===== config.mk =====
export PLATFORM = asap7
export DESIGN_NAME = imem_loader
export DESIGN_NICKNAME = d
export VERILOG_FILES = /design/src/rtl/imem_loader.sv
export SDC_FILE = /design/constraint.sdc
export NUM_CORES = 1
export LEC_CHECK = 0
export CAP_MARGIN = 0
export CORE_ASPECT_RATIO = 1.75
export CORE_MARGIN = 2.5
export CORE_UTILIZATION = 35
export CORNER = TC
export CTS_BUF_LIST = BUFx4_ASAP7_75t_R
export CTS_CLUSTER_SIZE = 24
export DETAILED_ROUTE_END_ITERATION = 12
export DONT_BUFFER_PORTS = 1
export SLEW_MARGIN = 40
export SYNTH_ARGS = -nofsm -noshare
export SYNTH_HDL_FRONTEND = slang
export SYNTH_SLANG_ARGS = --single-unit

===== constraint.sdc =====
# times in ps, capacitances in fF
create_clock -name clk_i -period 330 [get_ports clk_i]
set_input_delay 82.5 -clock clk_i [delete_from_list [all_inputs] [get_ports clk_i]]
set_output_delay 82.5 -clock clk_i [all_outputs]
set_load 2 [all_outputs]

===== src/rtl/imem_loader.sv =====
// imem_loader: receives a length-prefixed byte stream and writes it into
// instruction memory as little-endian 32-bit words. Intended to run while the
// core is held in reset (busy_o).
//
// Ports:
//   clk_i, rst_ni            clock, async active-low reset
//   start_i                  begin a new load session (IDLE/DONE/ERR only)
//   rx_valid_i, rx_data_i    incoming byte stream
//   rx_ready_o               byte accepted when rx_valid_i & rx_ready_o
//   we_o, waddr_o, wdata_o   one-cycle word write to instruction memory
//   busy_o, done_o, err_o    session status levels
module imem_loader #(
    parameter int unsigned IMEM_W = 13
) (
    input  logic              clk_i,
    input  logic              rst_ni,
    input  logic              start_i,
    input  logic              rx_valid_i,
    input  logic [7:0]        rx_data_i,
    output logic              rx_ready_o,
    output logic              we_o,
    output logic [IMEM_W-1:0] waddr_o,
    output logic [31:0]       wdata_o,
    output logic              busy_o,
    output logic              done_o,
    output logic              err_o
);

    localparam int unsigned WIDX_W = IMEM_W - 2;
    localparam int unsigned DEPTH  = 1 << WIDX_W;

    typedef enum logic [2:0] {
        S_IDLE,
        S_LEN_LO,
        S_LEN_HI,
        S_DATA,
        S_DONE,
        S_ERR
    } state_t;

    state_t              r_state;
    state_t              w_state_nxt;
    logic [15:0]         r_len;
    logic [WIDX_W-1:0]   r_word_idx;
    logic [1:0]          r_byte_cnt;
    logic [23:0]         r_asm;
    logic [31:0]         r_wdata;
    logic [IMEM_W-1:0]   r_waddr;
    logic                r_we;
    logic                r_rx_ready;
    logic                r_busy;
    logic                r_done;
    logic                r_err;

    logic                w_accept;
    logic                w_restart;
    logic                w_word_done;
    logic                w_last_word;
    logic                w_sess_nxt;
    logic [15:0]         w_len_full;

    // rx_ready_o is registered from the next state, so it mirrors the current state
    assign w_accept    = rx_valid_i & r_rx_ready;
    assign w_len_full  = {rx_data_i, r_len[7:0]};
    assign w_word_done = (r_state == S_DATA) && w_accept && (r_byte_cnt == 2'd3);
    assign w_last_word = (16'(r_word_idx) == (r_len - 16'd1));
    assign w_restart   = start_i &&
                         ((r_state == S_IDLE) || (r_state == S_DONE) || (r_state == S_ERR));

    // Next-state logic
    always_comb begin
        w_state_nxt = r_state;
        unique case (r_state)
            S_IDLE, S_DONE, S_ERR: begin
                if (start_i) w_state_nxt = S_LEN_LO;
            end
            S_LEN_LO: begin
                if (w_accept) w_state_nxt = S_LEN_HI;
            end
            S_LEN_HI: begin
                if (w_accept) begin
                    if (w_len_full == 16'd0)
                        w_state_nxt = S_DONE;
                    else if (32'(w_len_full) > DEPTH)
                        w_state_nxt = S_ERR;
                    else
                        w_state_nxt = S_DATA;
                end
            end
            S_DATA: begin
                if (w_word_done && w_last_word) w_state_nxt = S_DONE;
            end
            default: w_state_nxt = S_IDLE;
        endcase
        w_sess_nxt = (w_state_nxt == S_LEN_LO) || (w_state_nxt == S_LEN_HI) ||
                     (w_state_nxt == S_DATA);
    end

    // State register
    always_ff @(posedge clk_i or negedge rst_ni) begin
        if (!rst_ni) r_state <= S_IDLE;
        else         r_state <= w_state_nxt;
    end

    // Registered status outputs; done waits until the trailing write has issued
    always_ff @(posedge clk_i or negedge rst_ni) begin
        if (!rst_ni) begin
            r_rx_ready <= 1'b0;
            r_we       <= 1'b0;
            r_busy     <= 1'b0;
            r_done     <= 1'b0;
            r_err      <= 1'b0;
        end else begin
            r_rx_ready <= w_sess_nxt;
            r_we       <= w_word_done;
            r_busy     <= w_sess_nxt | w_word_done;
            r_done     <= (w_state_nxt == S_DONE) & ~w_word_done;
            r_err      <= (w_state_nxt == S_ERR);
        end
    end

    // Length capture, byte assembly and write-port registers
    always_ff @(posedge clk_i or negedge rst_ni) begin
        if (!rst_ni) begin
            r_len      <= '0;
            r_word_idx <= '0;
            r_byte_cnt <= '0;
            r_asm      <= '0;
            r_wdata    <= '0;
            r_waddr    <= '0;
        end else if (w_restart) begin
            r_len      <= '0;
            r_word_idx <= '0;
            r_byte_cnt <= '0;
            r_asm      <= '0;
        end else if (w_accept) begin
            unique case (r_state)
                S_LEN_LO: r_len[7:0]  <= rx_data_i;
                S_LEN_HI: r_len[15:8] <= rx_data_i;
                S_DATA: begin
                    r_byte_cnt <= 2'(r_byte_cnt + 2'd1);
                    unique case (r_byte_cnt)
                        2'd0: r_asm[7:0]   <= rx_data_i;
                        2'd1: r_asm[15:8]  <= rx_data_i;
                        2'd2: r_asm[23:16] <= rx_data_i;
                        default: begin
                            // partial word is kept separate so wdata_o holds between writes
                            r_wdata    <= {rx_data_i, r_asm};
                            r_waddr    <= {r_word_idx, 2'b00};
                            r_word_idx <= WIDX_W'(r_word_idx + 1'b1);
                        end
                    endcase
                end
                default: ;
            endcase
        end
    end

    assign rx_ready_o = r_rx_ready;
    assign we_o       = r_we;
    assign waddr_o    = r_waddr;
    assign wdata_o    = r_wdata;
    assign busy_o     = r_busy;
    assign done_o     = r_done;
    assign err_o      = r_err;

endmodule


==> results of run 1 <==
## stage by stage
stage	setup WS (ps)	setup TNS [ps]	total power, uW	hold slack (ps)	utilization, %
2_1_floorplan	-9.79	-18.5	779	56.0	-
3_3_place_gp	7.16	0	832	58.2	40.4
3_5_place_dp	1.23	0	840	58.8	40.4
4_1_cts	2.56	0	1030	22.6	41.2
5_1_grt	-6.75	-20.6	1070	6.96	41.4
6_report	-0.0526	-0.0526	1030	11.6	41.4
## logic make-up after synthesis
kind of cell	synth area share, %
simple gates	19.3
flops	53.0
xor+xnor	4.09
other cells	0.118
buf+inv	7.54
compound gates	16.0
## per-layer routing
layer  vias to the layer above  wire length [um]  global-route usage [%]
M4                          57               145                    2.02
M3                         229               846                    10.6
M7                           -                 0                       0
M2                        2709               518                    8.94
M6                           0                 0                       0
M5                           0                79                    1.95
M1                        1732                 -                       -
## worst paths after layout
check                         endpoint  slack, ps  depth (start not counted)
max in group asynchronous    r_asm[23]        222                          2
setup reg to reg                 err_o      -0.05                          7
setup / recovery                 err_o      -0.05                          7
hold / removal             waddr_o[10]         12                          1
hold reg to reg             waddr_o[2]         57                          1
min in group clk_i           r_asm[21]         25                          1
## cell type report
cell class	instances	area (um^2)	area share, %
multi-input cells	285	29.3	34.2
clock buffers	9	0.919	1.07
flip-flops and latches	104	39.4	45.9
repair buffers	36	3.99	4.65
tie cells	106	4.64	5.40
clock inverters	7	0.598	0.696
well taps	140	4.08	4.76
inverters	64	2.84	3.31
## sequential cells by signal (all words and copies together), names as in the netlist
| register | cells |
|---|---|
| busy_o | 1 |
| done_o | 1 |
| err_o | 1 |
| r_asm | 24 |
| r_byte_cnt | 2 |
| r_len | 16 |
| r_state | 3 |
| r_word_idx | 11 |
| rx_ready_o | 1 |
| waddr_o | 11 |
| wdata_o | 32 |
| we_o | 1 |
## cells in the mapped netlist
cell | count | share of area [%]
AND2x2 | 22 | 2.6
AND3x1 | 12 | 1.4
AND4x1 | 5 | 0.69
AND4x2 | 1 | 0.16
AO21x1 | 16 | 1.9
AO21x2 | 2 | 0.27
AO221x1 | 2 | 0.39
AO22x1 | 1 | 0.18
AO32x1 | 1 | 0.16
AOI21x1 | 1 | 0.16
AOI22x1 | 1 | 0.20
BUFx2 | 31 | 3.0
BUFx3 | 1 | 0.12
BUFx6f | 3 | 0.59
DFFASRHQNx1 | 104 | 53
INVx1 | 62 | 3.6
INVx2 | 2 | 0.16
NAND2x1 | 79 | 9.3
NAND3x1 | 2 | 0.43
NOR2x1 | 7 | 0.82
NOR3x1 | 1 | 0.22
OA211x2 | 41 | 6.4
OA21x2 | 37 | 5.1
OA31x2 | 1 | 0.29
OAI21x1 | 6 | 0.94
OR2x2 | 2 | 0.24
OR3x1 | 10 | 1.2
OR3x2 | 1 | 0.14
OR4x1 | 8 | 1.1
OR5x1 | 7 | 1.1
TIEHIx1 | 1 | 0.059
TIELOx1 | 1 | 0.059
XNOR2x2 | 15 | 3.2
XOR2x2 | 4 | 0.86
## critical path, stage by stage (launching register included)
cell and delay (ps):
DFFASRHQNx1 67, BUFx3 25, XNOR2x2 37, OR3x1 29, AND2x2 21, OR5x1 45, OR5x1 64, AOI22x1 20
## power by group
group / internal (uW) / switching [uW]
combinational: 213 / 210
clock: 59.7 / 129
sequential: 374 / 42.6
total: 647 / 382
## repair_timing
item                                    4_1_cts  5_1_grt
endpoints found under the hold margin       104        0
hold buffers                                  1        0
pin swaps                                     1        6
endpoints found under the setup margin        1        4
setup buffers                                 0        0
==> flow_summary.toml, run 1 <==
[timing]
max_slew.worst_pin.slew_ps = 138
drv_slew = 0
setup_slack_ps = -0.0526
finalClockSkew_ps = 5.69
max_freq_mhz = 3030
finalHoldViolations = 0
setup_violations = 1
slew_headroom_pct = 56.9
layout_min_cycle_time_ps = 330
fin_crit_sh_pct = 100
rsz0062_at_grt = "yes"

[power_and_ir_drop]
power_density_mw_per_mm2 = 12000
power_leakage_uw = 0.0588
ir_worst_vdd_mv = 3.23

[drt]
wire_per_inst_um = 2.12
dr_total_vias = 4727
drt_wl_total_um = 1590
firstDrtPassIters = 2
first_iter_violations = 106
drc = 0
drt-vias-per-instance = 6.29
ant_nets = 0

[global_route]
grt_pass1_wl_um = 2400
grt_pass1_vias = 4321
overflow = 0
grt_max_degree = 105
gr-usage-all-layers_pct = 4.86

[critical_path]
crit_required_ps = 379
r2r-start = "r_len[1]"
critPathLaunch = "r_len[1]"
start_kind = "flip-flop"
end_kind = "flip-flop"
critical_path_class = "flip-flop to flip-flop"
critical_path_arrival_ps = 379
worstPathMaxFanout = 5

[placed_design]
place_inst = 733
hpwlAfterDp_um = 1160
placed_area_um2 = 83.7
gp_congestion = 0.545
port_buffers = 0

[cells_and_area]
diodes = 0
fin_area_um2 = 85.8
layout.nets = 618
final_cell_mix = "DFFASRHQNx1 (104), TIEHIx1 (104), NAND2x1 (79)"
drive_above_1_share_pct = 29.8
fill_cells = 1039
syn_to_final_growth_pct = 15.3
fin_cells = 751

[synthesis]
synth_warnings = 1
syn_inst = 490
ys_ff_latch = 104
postSynthAreaPerCell_um2 = 0.152
synth_cell_type_count = 34
synth.yosys.seq_area_share_pct = 53.0
syn_area_um2 = 74.4

[clock_tree]
clockRootBuffer = "BUFx4"
cts.sinks = 104
cts_max_level = 3
clkTransAtPathRegs_ps = 32
clock_latency_ps = 68
numCtsBuffers = 9
cts_tree = "done"
cts_max_path_buffers = 2

[floorplanning]
die_area_um2 = 389
core-area_um2 = 207
start_util_pct = 35.9
die_h_um = 24.3
ios = 62
die_w_um = 16.0
row_count = 70

[hold_path]
hold_path_class = "primary input to async pin"

[flow_run]
drv_cap = 0

[outcome]
status = "finished with violations"
violations = "setup timing"
No activity file was read; power rests on OpenSTA's default activity.
==> run 2, diff against run 1 <==
--- a/config.mk
+++ b/config.mk
@@ -5,12 +5,14 @@
 export SDC_FILE = /design/constraint.sdc
 export NUM_CORES = 1
 export LEC_CHECK = 0
+export ABC_AREA = 1
 export CAP_MARGIN = 0
 export CORE_ASPECT_RATIO = 1.75
 export CORE_MARGIN = 2.5
 export CORE_UTILIZATION = 35
 export CORNER = TC
 export CTS_BUF_LIST = BUFx4_ASAP7_75t_R
+export CTS_CLUSTER_DIAMETER = 50
 export CTS_CLUSTER_SIZE = 24
 export DETAILED_ROUTE_END_ITERATION = 12
 export DONT_BUFFER_PORTS = 1
@@ -18,3 +20,4 @@
 export SYNTH_ARGS = -nofsm -noshare
 export SYNTH_HDL_FRONTEND = slang
 export SYNTH_SLANG_ARGS = --single-unit
+export TNS_END_PERCENT = 1
==> run 2 against run 1 <==
The run now ends clean. Cell count grew 11%. Highest routed layer unchanged. Critical endpoint is now busy_o. Routed wire length grew 3.8%. Sequential power grew 55%. Sequential cell count is the same. Fmax grew 4.5%. Via count grew 4.9%. Critical path depth grew 3. Core utilization grew 0.33 points. Hold slack lost 0.48 ps. Critical path type unchanged. Worst setup slack gained 14 ps. Cell area grew 6.2%. Combinational power grew 93%.
==> flow_summary.toml, run 2 <==
[outcome]
status = "completed"

[floorplanning]
ios = 62
core-area_um2 = 218
die_w_um = 16.3
die_h_um = 24.8
row_count = 72
die_area_um2 = 404
start_util_pct = 35.9

[synthesis]
synth_most_common_cell = "DFFASRHQNx1"
ys_ff_latch = 104
synth_warnings = 1
syn_inst = 557
synth_cell_type_count = 32
synth_area_leaders = "DFFASRHQNx1 (50%), NOR2x1 (11%), AO21x1 (8.8%)"
synth.yosys.seq_area_share_pct = 50.3
ys_top_cells_by_count = "DFFASRHQNx1 (104), NOR2x1 (97), INVx1 (96), AO21x1 (79), NAND2x1 (28)"
postSynthAreaPerCell_um2 = 0.141
syn_area_um2 = 78.3
yosys_most_used_dff = "DFFASRHQNx1"
synthArstFlopShare_pct = 100
synth_top_area_share_pct = 50.3
synth.largest_area_cell = "DFFASRHQNx1"

[timing]
finalSetupTns_ps = 0
layout_min_cycle_time_ps = 316
drv_slew = 0
rsz0062_at_grt = "yes"
finalClockSkew_ps = 5.84
setup_violations = 0
finalHoldViolations = 0
max_freq_mhz = 3160
slew_headroom_pct = 67.6
max_slew.worst_pin.slew_ps = 104
fin_crit_sh_pct = 95.8

[clock_tree]
cts_max_level = 3
postCtsSetupBuffers = 0
cts_max_path_buffers = 2
cts.sinks = 104
numCtsBuffers = 9
cts_tree = "done"
clock_latency_ps = 69
clkTransAtPathRegs_ps = 33
clockRootBuffer = "BUFx4"

[cells_and_area]
diodes = 0
largest_reg_flops = 32
drive_above_1_share_pct = 13.5
fin_cells = 833
final_cell_mix = "DFFASRHQNx1 (104), TIEHIx1 (104), NOR2x1 (97)"
syn_to_final_growth_pct = 16.4
layout.nets = 696
final_util_pct = 41.8

[critical_path]
critical_path_arrival_ps = 367
crit_top_cell = "NOR2x1"
worstPathMaxFanout = 4
crit_slowest_cell = "DFFASRHQNx1"
slowest_delay_ps = 79
start_kind = "flip-flop"
path_cells = "NAND2x2 > BUFx3 > OR3x1 > XOR2x2 > NOR2x1 > NAND2x1 > NOR2x1 > AOI21x1 > NOR3x1 > OAI21x1"
crit_required_ps = 381
end_kind = "flip-flop"
critical_path_class = "flip-flop to flip-flop"

[placed_design]
gp_congestion = 0.556
hpwlAfterDp_um = 1300
place_inst = 814
port_buffers = 0

[power_and_ir_drop]
power_leakage_uw = 0.0572
p_total_uw = 1670
power_density_mw_per_mm2 = 18300
ir_worst_vdd_mv = 6.82

[drt]
drc = 0
firstDrtPassIters = 4
drt_wl_total_um = 1650
first_iter_violations = 93
ant_nets = 0
wire_per_inst_um = 1.98
dr_total_vias = 4959
drt-vias-per-instance = 5.95

[flow_run]
drv_cap = 0

[global_route]
grt_pass1_wl_um = 2530
grt_max_degree = 105
grt_pass1_vias = 4657
overflow = 0
gr-usage-all-layers_pct = 4.97

[hold_path]
hold_path_class = "primary input to flip-flop"
run 2: changes by cell type in the layout (fill, tap and decap cells not counted), sizes merged, moves of 9 or more:
cell / previous run / this run
NOR2: 7 / 98
AO21: 18 / 79
NAND2: 79 / 32
OA211: 41 / 3
OA21: 37 / 3
INV: 71 / 102
OAI21: 6 / 22
AOI21: 1 / 14
XNOR2: 15 / 3
AND2: 22 / 13
run 2: critical path, delay by kind of cell (launching register included):
| kind | cells | cell delay [ps] |
|---|---|---|
| simple gates | 6 | 115 |
| flops | 1 | 79 |
| compound gates | 2 | 41 |
| xor+xnor | 1 | 34 |
| buf+inv | 1 | 27 |
run 2: cell type report:
type | count | area (um^2)
Tap cell | 144 | 4.20
Tie cell | 106 | 4.64
Timing Repair Buffer | 33 | 3.79
Inverter | 97 | 4.30
Fill cell | 1122 | 127
Sequential cell | 104 | 39.4
Clock inverter | 7 | 1.20
Multi-Input combinational cell | 333 | 32.7
Clock buffer | 9 | 0.919
run 2: cells by family after synthesis:
family,after synthesis,synth area share [%]
and+or+nand+nor,199,24.1
AOI/OAI and AO/OA,121,15.0
buffers and inverters,118,7.76
DFF,104,50.3
xor gates and xnor gates,13,2.66
other,2,0.112
run 2: per-stage QoR:
stage,setup WS [ps],instance area (um^2),hold WS [ps]
after floorplan,2.51,82.9,56.7
after global placement,15.2,88.0,59.0
after detailed placement,12.2,88.0,59.5
after CTS,10.6,90.3,9.62
after global routing,-0.360,91.2,5.18
final,14.0,91.2,11.1
run 2: path summary, 6_finish.rpt:
path	start	to	slack (ps)	depth (start not counted)
worst max-delay path	r_len[1]	busy_o	14	10
worst min-delay path	rx_data_i[2]	wdata_o[26]	11	1
worst max register to register	r_len[1]	busy_o	14	10
worst min register to register	r_asm[0]	r_asm[0]	57	1
max in group asynchronous	rst_ni	r_asm[21]	212	3
min in group asynchronous	rst_ni	waddr_o[4]	28	2
run 2: power by group:
group | switching, uW | internal, uW
Sequential | 104 | 541
Combinational | 471 | 346
Clock | 141 | 64.6
Total | 716 | 951
run 2: timing repair:
action / in CTS / in global routing
hold buffers: 1 / 0
hold endpoints to repair: 104 / 0
endpoints found under the setup margin: 0 / 6
run 2: metal layers:
layer	wire length (um)	global-route usage (%)	up-vias
M6	0	0	0
M2	508	8.65	2828
M4	122	1.64	55
M7	0	0	-
M3	942	11.7	193
M5	75	1.95	0
M1	-	-	1883
